The PDK used here is IHP SG13G2 with a modified .lib file: the timing, capacitance and power values were changed, while the .lef, .gds and wire RC files are unchanged. All results below are for the modified .lib, and differ from what the original PDK gives.

==> src/rtl/mem_access_stage.sv <==
// Memory access stage: launches loads/stores on the data cache over req/done, stalls upstream while busy,
// and extends load lanes. Optional MEM_MISALIGN_CHECK_EN traps misaligned half/word accesses.
module mem_access_stage #(
   parameter int unsigned ADDR_W = 32,
   parameter int unsigned DATA_W = 32,
   parameter int unsigned REG_W  = 5
) (
   input  logic              clk,
   input  logic              rst,
   input  logic              in_valid,
   input  logic              is_load_in,
   input  logic              is_store_in,
   input  logic              is_write_in,
   input  logic [1:0]        mem_size,
   input  logic              load_unsigned,
   input  logic [ADDR_W-1:0] alu_result,
   input  logic [DATA_W-1:0] store_data,
   input  logic [REG_W-1:0]  rd_in,
   output logic              stall,
   output logic              out_valid,
   output logic [DATA_W-1:0] wb_data,
   output logic [REG_W-1:0]  rd_out,
   output logic              is_write_out,
   output logic              dc_req,
   output logic              dc_we,
   output logic [ADDR_W-1:0] dc_addr,
   output logic [DATA_W-1:0] dc_wdata,
   output logic [3:0]        dc_be,
`ifdef MEM_MISALIGN_CHECK_EN
   output logic              misalign_exc,
`endif
   input  logic              dc_done,
   input  logic [DATA_W-1:0] dc_rdata
);

   localparam logic [0:0] S_IDLE = 1'b0;
   localparam logic [0:0] S_WAIT = 1'b1;
   localparam int unsigned BE_W  = 4;

   logic [0:0]        state_q, state_d;
   logic [1:0]        size_q, size_d;
   logic [1:0]        lane_q, lane_d;
   logic              unsigned_q, unsigned_d;
   logic [REG_W-1:0]  rd_q, rd_d;
   logic              write_q, write_d;

   logic              out_valid_q, out_valid_d;
   logic [DATA_W-1:0] wb_data_q, wb_data_d;
   logic [REG_W-1:0]  rd_out_q, rd_out_d;
   logic              is_write_out_q, is_write_out_d;
   logic              dc_req_q, dc_req_d;
   logic              dc_we_q, dc_we_d;
   logic [ADDR_W-1:0] dc_addr_q, dc_addr_d;
   logic [DATA_W-1:0] dc_wdata_q, dc_wdata_d;
   logic [BE_W-1:0]   dc_be_q, dc_be_d;
`ifdef MEM_MISALIGN_CHECK_EN
   logic              misalign_exc_q, misalign_exc_d;
`endif

   logic              mem_op_c;
   logic              misaligned_c;
   logic [BE_W-1:0]   be_c;
   logic [DATA_W-1:0] wdata_c;
   logic [7:0]        byte_c;
   logic [15:0]       half_c;
   logic [DATA_W-1:0] load_ext_c;

   // Incoming access decode: byte enables, replicated store data, alignment
   always_comb begin
      mem_op_c = in_valid & (is_load_in | is_store_in);
`ifdef MEM_MISALIGN_CHECK_EN
      misaligned_c = ((mem_size == 2'b01) & alu_result[0]) |
                     (mem_size[1] & (alu_result[1:0] != 2'b00));
`else
      misaligned_c = 1'b0;
`endif
      case (mem_size)
         2'b00: begin
            be_c    = 4'b0001 << alu_result[1:0];
            wdata_c = {4{store_data[7:0]}};
         end
         2'b01: begin
            be_c    = 4'b0011 << {alu_result[1], 1'b0};
            wdata_c = {2{store_data[15:0]}};
         end
         default: begin
            be_c    = 4'b1111;
            wdata_c = store_data;
         end
      endcase
   end

   // Load lane selection and extension from the captured address/size
   always_comb begin
      byte_c = 8'(dc_rdata >> {lane_q, 3'b000});
      half_c = 16'(dc_rdata >> {lane_q[1], 4'b0000});
      case (size_q)
         2'b00:   load_ext_c = {{24{~unsigned_q & byte_c[7]}}, byte_c};
         2'b01:   load_ext_c = {{16{~unsigned_q & half_c[15]}}, half_c};
         default: load_ext_c = dc_rdata;
      endcase
   end

   assign stall = ~rst & ((state_q == S_IDLE) ? (mem_op_c & ~misaligned_c) : ~dc_done);

   // Next-state and registered-output logic
   always_comb begin
      state_d        = state_q;
      size_d         = size_q;
      lane_d         = lane_q;
      unsigned_d     = unsigned_q;
      rd_d           = rd_q;
      write_d        = write_q;
      out_valid_d    = 1'b0;
      wb_data_d      = wb_data_q;
      rd_out_d       = rd_out_q;
      is_write_out_d = is_write_out_q;
      dc_req_d       = dc_req_q;
      dc_we_d        = dc_we_q;
      dc_addr_d      = dc_addr_q;
      dc_wdata_d     = dc_wdata_q;
      dc_be_d        = dc_be_q;
`ifdef MEM_MISALIGN_CHECK_EN
      misalign_exc_d = 1'b0;
`endif
      case (state_q)
         S_IDLE: begin
            if (mem_op_c && !misaligned_c) begin
               state_d    = S_WAIT;
               size_d     = mem_size;
               lane_d     = alu_result[1:0];
               unsigned_d = load_unsigned;
               rd_d       = rd_in;
               write_d    = is_write_in;
               dc_req_d   = 1'b1;
               dc_we_d    = is_store_in;
               dc_addr_d  = {alu_result[ADDR_W-1:2], 2'b00};
               dc_be_d    = is_store_in ? be_c : 4'b1111;
               if (is_store_in) begin
                  dc_wdata_d = wdata_c;
               end
`ifdef MEM_MISALIGN_CHECK_EN
            end else if (mem_op_c) begin
               out_valid_d    = 1'b1;
               misalign_exc_d = 1'b1;
               is_write_out_d = 1'b0;
               rd_out_d       = rd_in;
               wb_data_d      = DATA_W'(alu_result);
`endif
            end else if (in_valid) begin
               out_valid_d    = 1'b1;
               wb_data_d      = DATA_W'(alu_result);
               rd_out_d       = rd_in;
               is_write_out_d = is_write_in;
            end
         end
         S_WAIT: begin
            if (dc_done) begin
               state_d        = S_IDLE;
               dc_req_d       = 1'b0;
               out_valid_d    = 1'b1;
               rd_out_d       = rd_q;
               is_write_out_d = write_q & ~dc_we_q;
               if (!dc_we_q) begin
                  wb_data_d = load_ext_c;
               end
            end
         end
         default: state_d = S_IDLE;
      endcase
   end

   always_ff @(posedge clk or posedge rst) begin
      if (rst) begin
         state_q        <= S_IDLE;
         size_q         <= 2'b00;
         lane_q         <= 2'b00;
         unsigned_q     <= 1'b0;
         rd_q           <= '0;
         write_q        <= 1'b0;
         out_valid_q    <= 1'b0;
         wb_data_q      <= '0;
         rd_out_q       <= '0;
         is_write_out_q <= 1'b0;
         dc_req_q       <= 1'b0;
         dc_we_q        <= 1'b0;
         dc_addr_q      <= '0;
         dc_wdata_q     <= '0;
         dc_be_q        <= '0;
`ifdef MEM_MISALIGN_CHECK_EN
         misalign_exc_q <= 1'b0;
`endif
      end else begin
         state_q        <= state_d;
         size_q         <= size_d;
         lane_q         <= lane_d;
         unsigned_q     <= unsigned_d;
         rd_q           <= rd_d;
         write_q        <= write_d;
         out_valid_q    <= out_valid_d;
         wb_data_q      <= wb_data_d;
         rd_out_q       <= rd_out_d;
         is_write_out_q <= is_write_out_d;
         dc_req_q       <= dc_req_d;
         dc_we_q        <= dc_we_d;
         dc_addr_q      <= dc_addr_d;
         dc_wdata_q     <= dc_wdata_d;
         dc_be_q        <= dc_be_d;
`ifdef MEM_MISALIGN_CHECK_EN
         misalign_exc_q <= misalign_exc_d;
`endif
      end
   end

   assign out_valid    = out_valid_q;
   assign wb_data      = wb_data_q;
   assign rd_out       = rd_out_q;
   assign is_write_out = is_write_out_q;
   assign dc_req       = dc_req_q;
   assign dc_we        = dc_we_q;
   assign dc_addr      = dc_addr_q;
   assign dc_wdata     = dc_wdata_q;
   assign dc_be        = dc_be_q;
`ifdef MEM_MISALIGN_CHECK_EN
   assign misalign_exc = misalign_exc_q;
`endif

endmodule

==> config.mk <==
export PLATFORM = ihp-sg13g2
export DESIGN_NAME = mem_access_stage
export DESIGN_NICKNAME = d
export VERILOG_FILES = /design/src/rtl/mem_access_stage.sv
export SDC_FILE = /design/constraint.sdc
export NUM_CORES = 1
export LEC_CHECK = 0
export BUFFER_PORTS_ARGS = -buffer_cell sg13g2_buf_2
export CORE_ASPECT_RATIO = 1.2
export CORE_UTILIZATION = 52
export CTS_CLUSTER_SIZE = 5
export DETAILED_ROUTE_END_ITERATION = 8
export LIB_FILES = /design/modified/sg13g2_stdcell_typ_1p20V_25C.lib
export PLACE_DENSITY = 0.82
export SYNTH_ARGS = -nofsm -noshare
export SYNTH_HDL_FRONTEND = slang
export SYNTH_SLANG_ARGS = --single-unit
==> constraint.sdc <==
create_clock -name clk -period 5.7 [get_ports clk]
set_clock_uncertainty 0.2 [all_clocks]
set_input_delay 1.14 -clock clk [delete_from_list [all_inputs] [get_ports clk]]
set_output_delay 1.14 -clock clk [all_outputs]
set_load 0.02 [all_outputs]
==> ihp-sg13g2_excerpts/config.mk <==
# Some lines of ihp-sg13g2/config.mk
# The design's config.mk overrides what is set with ?=.
export DONT_USE_CELLS += \
sg13g2_lgcp_1 \
sg13g2_sighold \
sg13g2_slgcp_1 \
sg13g2_dfrbp_2
export CORE_MARGIN ?= 17.5
export PLACE_DENSITY ?= 0.65
export MIN_ROUTING_LAYER    ?= Metal2
export MAX_ROUTING_LAYER    ?= Metal5
==> ihp-sg13g2_excerpts/tech.lef <==
# Some lines of ihp-sg13g2/lef/sg13g2_tech.lef
LAYER Metal1
  TYPE ROUTING ;
  DIRECTION HORIZONTAL ;
  PITCH 0.42 ;
  WIDTH 0.16 ;
END Metal1
LAYER Metal2
  TYPE ROUTING ;
  DIRECTION VERTICAL ;
  PITCH 0.48 ;
  WIDTH 0.20 ;
END Metal2
LAYER Metal3
  TYPE ROUTING ;
  DIRECTION HORIZONTAL ;
  PITCH 0.42 ;
  WIDTH 0.20 ;
END Metal3
LAYER Metal4
  TYPE ROUTING ;
  DIRECTION VERTICAL ;
  PITCH 0.48 ;
  WIDTH 0.20 ;
END Metal4
LAYER Metal5
  TYPE ROUTING ;
  DIRECTION HORIZONTAL ;
  PITCH 0.42 ;
  WIDTH 0.20 ;
END Metal5
# Some lines of ihp-sg13g2/lef/sg13g2_stdcell.lef
SITE CoreSite
  CLASS CORE ;
  SIZE 0.48 BY 3.78 ;
END CoreSite
==> ihp-sg13g2_excerpts/setRC.tcl <==
# Some lines of ihp-sg13g2/setRC.tcl
# Resistance in kohm and capacitance in pF, per um of wire. Final timing uses extracted values instead.
set_layer_rc -layer Metal2 -resistance 2.53519E-03 -capacitance 1.69121E-04
set_layer_rc -layer Metal3 -resistance 1.54329E-03 -capacitance 1.82832E-04
set_layer_rc -layer Metal4 -resistance 6.31424E-04 -capacitance 1.66454E-04
set_layer_rc -layer Metal5 -resistance 6.84051E-04 -capacitance 8.57431E-05
set_wire_rc -signal -resistance 2.07259E-03 -capacitance 1.73072E-04
set_wire_rc -clock -resistance 2.48603E-03 -capacitance 1.44812E-04
==> ihp-sg13g2_excerpts/modified/cells.lib <==
/* modified .lib: these are not the original PDK's values */
/* An excerpt, not the whole library; the values are the modified ones that the flow read. It holds,
   for a selection of cell families, the type with the most total area after synthesis (run 1). It
   also covers part of the worst setup path after synthesis (run 1). Some of that path's arcs have
   their delay table, with only the index points near the path's slews and loads. The other tables
   are samples, cut to their first index points. Everything else is left out. */
/* /design/modified/sg13g2_stdcell_typ_1p20V_25C.lib (modified) */
library (sg13g2_stdcell_typ_1p20V_25C) {
  delay_model : table_lookup;
  capacitive_load_unit (1,pf);
  leakage_power_unit : "1pW";
  time_unit : "1ns";
  voltage_unit : "1V";
  input_threshold_pct_fall : 50;
  input_threshold_pct_rise : 50;
  nom_voltage : 1.2;
  output_threshold_pct_fall : 50;
  output_threshold_pct_rise : 50;
  slew_lower_threshold_pct_fall : 20;
  slew_lower_threshold_pct_rise : 20;
  slew_upper_threshold_pct_fall : 80;
  slew_upper_threshold_pct_rise : 80;
  power_lut_template (POWER_7x7ds1) {
    variable_1 : input_transition_time;
    variable_2 : total_output_net_capacitance;
  }
  lu_table_template (TIMING_DELAY_7x7ds1) {
    variable_1 : input_net_transition;
    variable_2 : total_output_net_capacitance;
  }
  power_lut_template (passive_POWER_7x1ds1) {
    variable_1 : input_transition_time;
  }
  cell (sg13g2_a21oi_1) {
    area : 9.072;
    cell_leakage_power : 62.9624;
    pin (Y) {
      direction : "output";
      function : "!((A1*A2)+B1)";
      timing () {
        related_pin : "A1";
        timing_sense : negative_unate;
        timing_type : combinational;
        cell_rise (TIMING_DELAY_7x7ds1) {
          index_1 ("0.0966, 0.174, 0.3294, 0.6408");
          index_2 ("0.001, 0.0234");
          values ( \
            "0.083545, 0.242836", \
            "0.0997471, 0.27422", \
            "0.119877, 0.329566", \
            "0.141861, 0.417179" \
          );
        }
      }
    }
    pin (A1) {
      direction : "input";
      capacitance : 0.0022303;
    }
    pin (A2) {
      direction : "input";
      capacitance : 0.00225662;
    }
    pin (B1) {
      direction : "input";
      capacitance : 0.00212993;
    }
  }
  cell (sg13g2_and2_1) {
    area : 9.072;
    cell_leakage_power : 94.9509;
    pin (X) {
      direction : "output";
      function : "(A*B)";
      timing () {
        related_pin : "A";
        timing_sense : positive_unate;
        timing_type : combinational;
        cell_rise (TIMING_DELAY_7x7ds1) {
          index_1 ("0.0186, 0.0966, 0.174");
          index_2 ("0.001, 0.0234, 0.039");
          values ( \
            "0.12928, 0.26341, 0.348631", \
            "0.19205, 0.328078, 0.41315", \
            "0.233241, 0.37088, 0.456394" \
          );
        }
      }
    }
    pin (A) {
      direction : "input";
      capacitance : 0.00185607;
    }
    pin (B) {
      direction : "input";
      capacitance : 0.00185137;
    }
  }
  cell (sg13g2_buf_1) {
    area : 7.2576;
    pin (X) {
      direction : "output";
      function : "A";
      timing () {
        related_pin : "A";
        timing_sense : positive_unate;
        timing_type : combinational;
        cell_fall (TIMING_DELAY_7x7ds1) {
          index_1 ("0.0186, 0.0966, 0.174");
          index_2 ("0.039, 0.0648");
          values ( \
            "0.246999, 0.346291", \
            "0.306357, 0.405728", \
            "0.343443, 0.443079" \
          );
        }
      }
    }
    pin (A) {
      direction : "input";
      capacitance : 0.00210495;
    }
  }
  cell (sg13g2_buf_4) {
    area : 14.5152;
    cell_leakage_power : 199.039;
    pin (X) {
      direction : "output";
      function : "A";
    }
    pin (A) {
      direction : "input";
      capacitance : 0.003443;
    }
  }
  cell (sg13g2_dfrbpq_1) {
    area : 48.9888;
    cell_leakage_power : 561.568;
    pin (Q) {
      direction : "output";
      function : "IQ";
      timing () {
        related_pin : "CLK";
        timing_sense : non_unate;
        timing_type : rising_edge;
        cell_rise (TIMING_DELAY_7x7ds1) {
          index_1 ("0.0186, 0.0966");
          index_2 ("0.001, 0.0234, 0.039");
          values ( \
            "0.221963, 0.31461, 0.376118", \
            "0.275314, 0.368777, 0.43045" \
          );
        }
      }
    }
    pin (CLK) {
      direction : "input";
      capacitance : 0.0025758;
      internal_power () {
        rise_power (passive_POWER_7x1ds1) {
          index_1 ("0.0186, 0.0966");
          values ( \
            "0.00850604, 0.00820859" \
          );
        }
      }
    }
    pin (D) {
      direction : "input";
      capacitance : 0.00132025;
    }
    pin (RESET_B) {
      direction : "input";
      capacitance : 0.00473059;
    }
    ff (IQ,IQN) {
      clear : "RESET_B'";
      clocked_on : "CLK";
      next_state : "D";
    }
  }
  cell (sg13g2_inv_1) {
    area : 5.4432;
    cell_leakage_power : 39.692;
    pin (Y) {
      direction : "output";
      function : "!(A)";
      timing () {
        related_pin : "A";
        timing_sense : negative_unate;
        timing_type : combinational;
        cell_rise (TIMING_DELAY_7x7ds1) {
          index_1 ("0.0186, 0.0966, 0.174");
          index_2 ("0.001, 0.0234");
          values ( \
            "0.0331092, 0.136684", \
            "0.0641318, 0.20508", \
            "0.0796295, 0.259258" \
          );
        }
      }
    }
    pin (A) {
      direction : "input";
      capacitance : 0.0029248;
    }
  }
  cell (sg13g2_mux2_1) {
    area : 18.144;
    cell_leakage_power : 261.119;
    pin (X) {
      direction : "output";
      function : "(!S*A0)+(S*A1)";
      timing () {
        related_pin : "A0";
        timing_sense : positive_unate;
        timing_type : combinational;
        cell_rise (TIMING_DELAY_7x7ds1) {
          index_1 ("0.0186, 0.0966, 0.174");
          index_2 ("0.001, 0.0234");
          values ( \
            "0.0909821, 0.172309", \
            "0.13188, 0.213591", \
            "0.159711, 0.24245" \
          );
        }
      }
      internal_power () {
        related_pin : "S";
        rise_power (POWER_7x7ds1) {
          index_1 ("0.0186, 0.0966, 0.174");
          index_2 ("0.001, 0.0234, 0.039");
          values ( \
            "0.00807833, 0.00841706, 0.00844153", \
            "0.00799703, 0.00831859, 0.00837057", \
            "0.00796926, 0.00822781, 0.00828263" \
          );
        }
      }
    }
    pin (A0) {
      direction : "input";
      capacitance : 0.00305861;
    }
    pin (A1) {
      direction : "input";
      capacitance : 0.00317307;
    }
    pin (S) {
      direction : "input";
      capacitance : 0.00555534;
    }
  }
  cell (sg13g2_nand2_1) {
    area : 7.2576;
    cell_leakage_power : 43.8726;
    pin (Y) {
      direction : "output";
      function : "!(A*B)";
      timing () {
        related_pin : "B";
        timing_sense : negative_unate;
        timing_type : combinational;
        cell_fall (TIMING_DELAY_7x7ds1) {
          index_1 ("0.0186, 0.0966, 0.174");
          index_2 ("0.001, 0.0234, 0.039");
          values ( \
            "0.0613566, 0.224306, 0.335753", \
            "0.104465, 0.288855, 0.401674", \
            "0.12945, 0.343628, 0.462004" \
          );
        }
      }
    }
    pin (A) {
      direction : "input";
      capacitance : 0.00297251;
    }
    pin (B) {
      direction : "input";
      capacitance : 0.00306746;
    }
  }
  cell (sg13g2_nor2b_1) {
    area : 9.072;
    cell_leakage_power : 75.5496;
    pin (Y) {
      direction : "output";
      function : "!(A+!B_N)";
    }
    pin (A) {
      direction : "input";
      capacitance : 0.00230955;
    }
    pin (B_N) {
      direction : "input";
      capacitance : 0.00179008;
    }
  }
  cell (sg13g2_nor2b_2) {
    area : 12.7008;
    pin (Y) {
      direction : "output";
      function : "!(A+!B_N)";
      timing () {
        related_pin : "B_N";
        timing_sense : positive_unate;
        timing_type : combinational;
        cell_rise (TIMING_DELAY_7x7ds1) {
          index_1 ("0.0186, 0.0966");
          index_2 ("0.001, 0.0468");
          values ( \
            "0.10291, 0.280316", \
            "0.152725, 0.330286" \
          );
        }
      }
    }
    pin (A) {
      direction : "input";
      capacitance : 0.0044806;
    }
    pin (B_N) {
      direction : "input";
      capacitance : 0.00211757;
    }
  }
  cell (sg13g2_o21ai_1) {
    area : 9.072;
    cell_leakage_power : 70.9184;
    pin (Y) {
      direction : "output";
      function : "!((A1+A2)*B1)";
      timing () {
        related_pin : "A1";
        timing_sense : negative_unate;
        timing_type : combinational;
        cell_rise (TIMING_DELAY_7x7ds1) {
          index_1 ("0.0186, 0.0966");
          index_2 ("0.001, 0.0234");
          values ( \
            "0.13502, 0.451727", \
            "0.192604, 0.517185" \
          );
        }
      }
      internal_power () {
        related_pin : "B1";
        rise_power (POWER_7x7ds1) {
          index_1 ("0.0186, 0.0966, 0.174");
          index_2 ("0.001, 0.0234, 0.039");
          values ( \
            "0.0012083, 0.00157471, 0.00156927", \
            "0.00109887, 0.00140631, 0.00143412", \
            "0.00120466, 0.00130311, 0.00140039" \
          );
        }
      }
    }
    pin (A1) {
      direction : "input";
      capacitance : 0.0032704;
    }
    pin (A2) {
      direction : "input";
      capacitance : 0.00324038;
    }
    pin (B1) {
      direction : "input";
      capacitance : 0.00311334;
    }
  }
  cell (sg13g2_or2_1) {
    area : 9.072;
    cell_leakage_power : 74.6817;
    pin (X) {
      direction : "output";
      function : "(A+B)";
      timing () {
        related_pin : "A";
        timing_sense : positive_unate;
        timing_type : combinational;
        cell_rise (TIMING_DELAY_7x7ds1) {
          index_1 ("0.0186, 0.0966, 0.174");
          index_2 ("0.001, 0.0234");
          values ( \
            "0.0755314, 0.163937", \
            "0.125331, 0.214438", \
            "0.157446, 0.247718" \
          );
        }
      }
    }
    pin (A) {
      direction : "input";
      capacitance : 0.00278969;
    }
    pin (B) {
      direction : "input";
      capacitance : 0.00259575;
    }
  }
  cell (sg13g2_tielo) {
    area : 7.2576;
    cell_leakage_power : 60.7404;
    pin (L_LO) {
      direction : "output";
      function : "0";
    }
  }
}
Results with the modified .lib:
# ---- Cells and area after synthesis (run 1), for the excerpt's cell types
# lib_cell count total_area_um2
set synth_cells_by_type {}
lappend synth_cells_by_type {dfrbpq_1 119 5829.7}
lappend synth_cells_by_type {mux2_1 57 1034.2}
lappend synth_cells_by_type {o21ai_1 66 598.8}
lappend synth_cells_by_type {a21oi_1 45 408.2}
lappend synth_cells_by_type {nand2_1 55 399.2}
lappend synth_cells_by_type {nor2b_1 37 335.7}
lappend synth_cells_by_type {and2_1 30 272.2}
lappend synth_cells_by_type {buf_4 16 232.2}
lappend synth_cells_by_type {buf_1 16 116.1}
lappend synth_cells_by_type {inv_1 16 87.1}
lappend synth_cells_by_type {nor2b_2 2 25.4}
lappend synth_cells_by_type {or2_1 1 9.1}
lappend synth_cells_by_type {tielo 1 7.3}
lappend synth_cells_by_type {{types not in the excerpt (17)} 142 1644.8}
lappend synth_cells_by_type {{all cells} 603 10999.8}

# ---- Cell delays on the worst setup path before layout (run 1)
# OpenSTA, ideal clock, no wires.
dict set report synth_launch {
  path_kind {input port to output port}
  input_arrival_ns 1.1400
}
# lib_cell pins edge_in_out in_slew_ns fanout load_pF arc_delay_ns t_out_ns
set synth_path_arcs {}
lappend synth_path_arcs {nor2b_2 B_N->Y rise->rise 0.0000 5 0.0162 0.1497 1.2897}
lappend synth_path_arcs {nand2_1 B->Y rise->fall 0.1143 3 0.0081 0.1706 1.4604}
lappend synth_path_arcs {buf_1 A->X fall->fall 0.1172 10 0.0402 0.3210 1.7814}
lappend synth_path_arcs {a21oi_1 A1->Y fall->rise 0.2260 1 0.0200 0.2644 2.0458}
dict set report synth_capture {
  t_arrival_ns 2.0458
  required_ns 4.3600
  slack_ns 2.3142
}

Results with the modified .lib:
==> metrics.md, run 1 <==
| Metric | Value |
|---|---|
| Crit start category | primary input |
| Most common cell after layout, fill and taps aside | buf_2 |
| Clock Sinks | 119 |
| Share of layout cells above drive strength 1 | 0.303 |
| Avg WL per Cell | 30.2 um |
| Final setup viols | 0 |
| Crit path required time | 4360 ps |
| Final WL | 27200 um |
| CTS Buf Count | 49 |
| Minimum clock period | 3590 ps |
| Reg2reg setup slack | 2490 ps |
| Row cnt | 41 |
| Max-slew headroom | 0.701 |
| Most frequent cells in the layout | buf_2 (218), dfrbpq_1 (119), buf_1 (78), o21ai_1 (66), mux2_1 (57) |
| Vias in the first global route | 5743 |
| RSZ-0062 raised after global routing | no |
| Tap Cells | 0 |
| Final non-filler cell area | 0.0144 sq mm |
| Metal2 Wirelength | 14000 um |
| Initial antenna violation count | 0 |
| CTS tree | built |
| Crit Path Class | in -> out |
| CTS resizes | 0 |
| Metal4 wire length | 948 um |
| Critical path peak fanout | 5 |
| First-pass GRT wire length | 41000 um |
| Placed insts | 844 |
| WP data arrival | 2250 ps |
| Tcrit/Tclk final | 0.630 |
| Violated checks | fanout limit |
| Slowest CP cell | nand2_1 |
| Initial drt markers | 411 |
| Avg Cell Area, Syn | 18.2 sq um |
| Port buffer count | 218 |
| Gr usage total | 0.113 |
| Cell Pwr Density | 204 mW/mm^2 |
| Total core area | 0.0205 sq mm |
| Reg2reg end | wb_data[26] |
| Cell mode on critical path | buf_2 |
| Hold violation count in the final report | 0 |
| Unique masters post-synth | 30 |
| Pre-CTS setup slack | 1730 ps |
| Worst-case clock buffer depth | 3 |
| Max-fanout violation count | 1 |
| Cells on worst reg2reg path | 7 |
| Min-delay src | rd_out[3] |
| Fmax | 278 MHz |
| DRT Pass-1 Iters | 5 |
| Maxcap violations | 0 |
| Crit. End Element | output port |
| Detail Placement HPWL | 21800 um |
| Layout net count | 1006 |
| FF-to-FF Start | state_q |
| Die area | 0.0326 sq mm |
| Die height | 194 um |
| Slew Limit Fails | 0 |
| Final setup TNS | 0 ps |
| Post-synthesis sequential area ratio | 0.530 |
| Synthesized area | 0.0110 sq mm |
| Final Wtd Congestion | 0.601 |
| Largest net degree at the start of global routing | 17 |
| Clock root cell | buf_8 |
| End of the worst hold path | rd_out[3] |
| Top-Level Pins | 221 |
| Status | complete, but fails checks |
| Crit-path cells | buf_2, nor2b_2, nand2_1, a21oi_1, buf_2 |
| Synth-to-Final Area Change | 31.0% |
| Average via count per standard cell | 6.16 |
| Cells after Synth | 603 |
| Final ANT Viol Nets | 0 |
| Hold-fix buffers, CTS | 0 |
| Vias after detailed routing | 5557 |
| Metal3 routed WL | 12300 um |
| Reg clk slew, reported paths | 40 ps |
| Die Wd | 168 um |
| Initial Utilization | 0.536 |
| Post-route DRC violation count | 0 |
| GRT Residual Overflow | 0 |
| Hold Path Class | reg -> reg |
| Worst-Margin Slew | 749 ps |
| Fin cells | 902 |
| Hold path depth | 2 |
| Pleak | 472 nW |
| Synth Register Bits | 119 |
| Placement Cell Area | 0.0129 sq mm |
| Finished Core Util | 0.702 |
| Clock H-tree levels | 5 |
| Yosys Warn Count | 1 |
| Final setup margin | 2110 ps |
| # diodes | 0 |
| Worst stage delay on the critical path | 400 ps |
| Setup Fix Bufs, Post-CTS | 0 |
| Clock Latency Late Sink | 680 ps |
| Peak VDD IR | 1.68 mV |
how the worst max path moves through the flow:
stage	startpoint	to
floorplan	rst	dc_addr[10]
global placement	dc_done	wb_data[29]
detailed placement	dc_done	wb_data[25]
CTS	in_valid	stall
global route	state_q	stall
finish	in_valid	stall
final cells by class:
class	instances	area, sq um
fillers	918	6120
flip-flops and latches	119	5830
multi-input cells	411	4380
repair buffers	296	2540
clock buffers	49	1500
inverters	16	87.1
clock inverters	9	49.0
tie cells	2	14.5
state kept, by name (all words and copies together) (netlist names), 2 cells and up:
signal,cells
lane_q,2
size_q,2
dc_be,4
dc_addr,30
rd_q,5
rd_out,5
wb_data,32
dc_wdata,32
synthesized netlist by cell type:
library cell	number	area share
buf_16	2	0.0082
a21o_1	19	0.022
nor2b_1	37	0.031
mux2_2	1	0.0018
and4_1	1	0.0013
nor2_2	1	0.00099
and3_2	1	0.0012
or2_1	1	0.00082
nand2b_1	5	0.0041
buf_2	18	0.015
o21ai_1	66	0.054
buf_1	16	0.011
nor3_1	25	0.021
a221oi_1	18	0.024
tielo	1	0.00066
buf_4	16	0.021
nand3b_1	2	0.0023
inv_1	16	0.0079
mux2_1	57	0.094
nand2b_2	1	0.0013
nand3_1	7	0.0058
a21oi_1	45	0.037
and2_1	30	0.025
nand2_1	55	0.036
nor2b_2	2	0.0023
and3_1	1	0.0012
nor2_1	12	0.0079
a22oi_1	24	0.024
dfrbpq_1	119	0.53
buf_8	4	0.0086
routing by layer:
layer,GRT usage,part of all wire
Metal5,0,0
Metal4,0.00516,0.035
Metal3,0.176,0.45
Metal2,0.284,0.51
stage by stage:
step,hold WS (ps),power [mW]
6_report,227,2.93
5_1_grt,240,3.07
4_1_cts,226,2.95
3_5_place_dp,208,1.84
3_3_place_gp,205,1.81
2_1_floorplan,202,1.57
cell families (layout without fill, tap and decap cells):
group | after synthesis | after routing | synth area share
AO/OA/AOI/OAI | 172 | 172 | 0.161
buffers and inverters | 72 | 370 | 0.0713
flip-flops | 119 | 119 | 0.530
multiplexers | 58 | 58 | 0.0958
other | 1 | 2 | 0.000660
AND/OR/NAND/NOR | 181 | 181 | 0.141
power breakdown:
| part | switching, mW | internal [mW] | total (mW) |
|---|---|---|---|
| Combinational | 0.380 | 0.249 | 0.629 |
| Sequential | 0.0901 | 1.11 | 1.20 |
| Clock | 0.306 | 0.799 | 1.11 |
| Total | 0.776 | 2.16 | 2.93 |
critical path: cells and delay by family:
| family | cells | cell delay [ps] |
|---|---|---|
| AND/OR/NAND/NOR | 2 | 610 |
| AO/OA/AOI/OAI | 1 | 150 |
| buffers and inverters | 2 | 350 |
No activity file was read; power rests on OpenSTA's default activity.
==> run 2: changes to the inputs <==
- clock period: 5.7 -> 3.75 ns (I/O delays scaled with it)
Results with the modified .lib:
==> run 2 against run 1 <==
Largest power group unchanged; flip-flop and latch count is the same; critical path type is now reg -> out; the run still ends with fanout limit unresolved; design area up 0.81%; sequential power grew 52%; non-clock buffer count increased by 11; critical endpoint unchanged; sequential share of layout area down 0.32 points; core utilization increased by 0.57 points; clock-buffer cell count unchanged; critical path depth unchanged; via count rose by 1.0%; hold slack worse by 86 ps; wire length grew 2.0%.
==> metrics.md, run 2 (synthesis results as in run 1) <==
| Metric | Value |
|---|---|
| Detail Placement HPWL | 22300 um |
| Metal4 wire length | 1080 um |
| Min-delay src | load_unsigned |
| Final setup TNS | 0 ps |
| Initial drt markers | 480 |
| Vias in the first global route | 5736 |
| Initial Utilization | 0.536 |
| Vias after detailed routing | 5613 |
| Max-slew headroom | 0.593 |
| Clock root cell | buf_8 |
| Pre-CTS setup slack | 484 ps |
| Critical path peak fanout | 8 |
| Final Wtd Congestion | 0.608 |
| Placed insts | 855 |
| Tcrit/Tclk final | 0.872 |
| Reg2reg setup slack | 880 ps |
| Clock H-tree levels | 5 |
| Largest net degree at the start of global routing | 17 |
| Most common cell after layout, fill and taps aside | buf_2 |
| GRT Residual Overflow | 0 |
| Hold-fix buffers, CTS | 0 |
| CTS tree | built |
| Final WL | 27800 um |
| # diodes | 0 |
| CTS Buf Count | 49 |
| Reg2reg end | wb_data[2] |
| Multi-input logic area | 0.00438 sq mm |
| Clock Sinks | 119 |
| Hold Path Class | in -> reg |
| Gr usage total | 0.114 |
| Metal3 routed WL | 12400 um |
| Status | complete, but fails checks |
| Most frequent cells in the layout | buf_2 (219), dfrbpq_1 (119), buf_1 (86), o21ai_1 (66), mux2_1 (57) |
| Pleak | 463 nW |
| Port buffer count | 218 |
| Placement Cell Area | 0.0130 sq mm |
| Row cnt | 41 |
| Reg clk slew, reported paths | 40 ps |
| Crit start category | flop |
| Die Wd | 168 um |
| Tap Cells | 0 |
| Average via count per standard cell | 6.15 |
| Crit path required time | 2800 ps |
| Clock Latency Late Sink | 680 ps |
| Top-Level Pins | 221 |
| Worst-case clock buffer depth | 3 |
| RSZ-0062 raised after global routing | no |
| Crit Path Class | reg -> out |
| Final non-filler cell area | 0.0145 sq mm |
| Peak VDD IR | 4.95 mV |
| WP data arrival | 2320 ps |
| Hold violation count in the final report | 0 |
| Die height | 194 um |
| Crit. End Element | output port |
| Max-fanout violation count | 1 |
| Initial antenna violation count | 0 |
| Avg WL per Cell | 30.4 um |
| Final setup viols | 0 |
| Maxcap violations | 0 |
| Share of layout cells above drive strength 1 | 0.303 |
| Final setup margin | 479 ps |
| Fmax | 306 MHz |
| FF-to-FF Start | state_q |
| Total core area | 0.0205 sq mm |
| Post-route DRC violation count | 0 |
| Minimum clock period | 3270 ps |
| Finished Core Util | 0.707 |
| Cell Pwr Density | 308 mW/mm^2 |
| Layout net count | 1017 |
| End of the worst hold path | unsigned_q |
| Synth-to-Final Area Change | 32.0% |
| Final Power | 4.47 mW |
| Cells on worst reg2reg path | 5 |
| Hold path depth | 2 |
| Register Area | 0.00583 sq mm |
| Metal2 Wirelength | 14300 um |
| Final ANT Viol Nets | 0 |
| Hold Slack | 141 ps |
| Worst-Margin Slew | 1020 ps |
| First-pass GRT wire length | 41700 um |
| Setup Fix Bufs, Post-CTS | 0 |
| CTS resizes | 0 |
| Die area | 0.0326 sq mm |
| DRT Pass-1 Iters | 5 |
| Violated checks | fanout limit |
| Fin cells | 913 |
| Slew Limit Fails | 0 |
| Layout fillers | 922 |
run 2: changes by cell type in the layout (fill, tap and decap cells not counted), sizes merged:
cell,change
buf,+11
run 2: worst max-delay path by stage:
stage                      from  depth (start not counted)     endpoint  slack (ps)
floorplan                   rst                          1  dc_addr[10]         840
global placement    is_store_in                          6   wb_data[7]         570
detailed placement  is_store_in                          6   wb_data[7]         480
CTS                     state_q                          5        stall         460
global route            state_q                          5        stall         290
finish                  state_q                          5        stall         480
run 2: final cells by class:
cell class,count,area share
Clock inverter,9,0.00337
Multi-Input combinational cell,411,0.302
Clock buffer,49,0.104
Timing Repair Buffer,307,0.183
Tie cell,2,0.000999
Sequential cell,119,0.401
Inverter,16,0.00612
run 2: layer usage:
| layer | global-route usage | up-vias | part of all wire |
|---|---|---|---|
| Metal5 | 0 | - | 0.0020 |
| Metal4 | 0.00186 | 9 | 0.039 |
| Metal3 | 0.176 | 202 | 0.44 |
| Metal2 | 0.295 | 2582 | 0.51 |
| Metal1 | - | 2820 | - |
run 2: power by group:
| part | switching [mW] | internal, mW |
|---|---|---|
| registers | 0.139 | 1.69 |
| clock network | 0.462 | 1.21 |
| logic | 0.586 | 0.385 |
run 2: critical path: stages (launching register included):
cell      delay (ps)
dfrbpq_1         340
buf_1            310
nor2b_2          210
nand2_1          410
a21oi_1          140
buf_2            230
==> run 3: changes to the inputs <==
- CORE_ASPECT_RATIO: 1.2 -> unset
Results with the modified .lib:
==> run 3 against run 2 <==
Core utilization fell by 1.1 points; the flow still finishes with violations (fanout limit); via count rose by 1.0%; flip-flop and latch count did not move; sequential share of layout area rose by 0.086 points; highest routed layer unchanged; first-iteration DRC count fell by 6.0%; critical path depth did not move.
==> metrics.md, run 3 (synthesis results as in run 1) <==
| Metric | Value |
|---|---|
| Total core area | 0.0208 sq mm |
| Layout net count | 1017 |
| Initial drt markers | 451 |
| Final setup viols | 0 |
| # diodes | 0 |
| Min-delay src | load_unsigned |
| Clock Latency Late Sink | 680 ps |
| Vias in the first global route | 5824 |
| Multi-input logic area | 0.00438 sq mm |
| Max-slew headroom | 0.565 |
| Hold-fix buffers, CTS | 0 |
| Crit path required time | 2800 ps |
| Port buffer count | 218 |
| Hold Path Class | in -> reg |
| Worst setup startpoint | state_q |
| Final ANT Viol Nets | 0 |
| Clock Sinks | 119 |
| DRT Pass-1 Iters | 5 |
| Maxcap violations | 0 |
| Setup Fix Bufs, Post-CTS | 0 |
| RSZ-0062 raised after global routing | no |
| Worst-Margin Slew | 1090 ps |
| Tcrit/Tclk final | 0.807 |
| Reg clk slew, reported paths | 40 ps |
| Final Wtd Congestion | 0.590 |
| Largest net degree at the start of global routing | 17 |
| Vias after detailed routing | 5669 |
| Critical path peak fanout | 8 |
| Detail Placement HPWL | 22600 um |
| Register Area | 0.00583 sq mm |
| Final WL | 28300 um |
| Final setup TNS | 0 ps |
| Violated checks | fanout limit |
| CTS Buf Count | 49 |
| Synth-to-Final Area Change | 31.7% |
| Slew Limit Fails | 0 |
| Top-Level Pins | 221 |
| Most frequent cells in the layout | buf_2 (220), dfrbpq_1 (119), buf_1 (87), o21ai_1 (66), mux2_1 (57) |
| Max-fanout violation count | 1 |
| Hold Slack | 144 ps |
| Pleak | 484 nW |
| Gr usage total | 0.115 |
| Worst-case clock buffer depth | 3 |
| GRT Residual Overflow | 0 |
| Die area | 0.0326 sq mm |
| Die height | 180 um |
| Fmax | 331 MHz |
| Pre-CTS setup slack | 542 ps |
| Row cnt | 38 |
| Crit start category | flop |
| CTS tree | built |
| Peak VDD IR | 2.69 mV |
| Cell Pwr Density | 310 mW/mm^2 |
| FF-to-FF Start | state_q |
| Status | complete, but fails checks |
| Avg WL per Cell | 30.9 um |
| Layout fillers | 950 |
| Share of layout cells above drive strength 1 | 0.302 |
| Final setup margin | 725 ps |
| Initial Utilization | 0.528 |
| Crit Path Class | reg -> out |
| Crit. End Element | output port |
| Most common cell after layout, fill and taps aside | buf_2 |
| Post-route DRC violation count | 0 |
| Hold violation count in the final report | 0 |
| CTS resizes | 0 |
| Clock H-tree levels | 5 |
| First-pass GRT wire length | 42700 um |
| Tap Cells | 0 |
| WP data arrival | 2070 ps |
| Clock root cell | buf_8 |
| Minimum clock period | 3020 ps |
| Average via count per standard cell | 6.21 |
| Initial antenna violation count | 0 |
| Die Wd | 180 um |
==> run 3: worst max-delay path: stages (launching register included) <==
cell and delay (ps):
dfrbpq_1 290, buf_1 280, nor2b_2 190, nand2_1 290
a21oi_1 130, buf_2 220
==> run 3: final cells by class <==
cell class,instances,share of cell area
sequential,119,0.402
tie,2,0.00100
inverter,16,0.00613
clock buffer,49,0.104
timing repair buffer,307,0.181
clock inverter,9,0.00338
multi-input combinational,411,0.302
==> run 3: final timing paths <==
path | end | slack, ps | cells after the start
setup reg to reg | wb_data[24] | 900 | 7
max in group asynchronous | dc_addr[11] | 1960 | 4
min in group asynchronous | dc_be[0] | 360 | 2
hold / removal | unsigned_q | 140 | 2
hold reg to reg | rd_out[1] | 220 | 2
setup / recovery | stall | 730 | 5
==> run 3: power breakdown <==
group,switching (mW),internal [mW]
Combinational,0.593,0.382
Sequential,0.137,1.69
Clock,0.474,1.21
==> run 3: routing by layer <==
layer | wire [um] | track usage | share of wire
Metal2 | 14700 | 0.289 | 0.52
Metal3 | 12700 | 0.180 | 0.45
Metal5 | 2 | 0 | 0.000071
Metal4 | 915 | 0.00151 | 0.032
==> run 3: through the flow <==
step	instances	cell area, sq um	total power, mW	utilization
2_1_floorplan	604	11000	2.38	-
3_3_place_gp	855	12900	2.76	0.621
3_5_place_dp	855	12900	2.81	0.621
4_1_cts	913	14500	4.50	0.696
5_1_grt	913	14500	4.68	0.696
6_report	913	14500	4.49	0.696
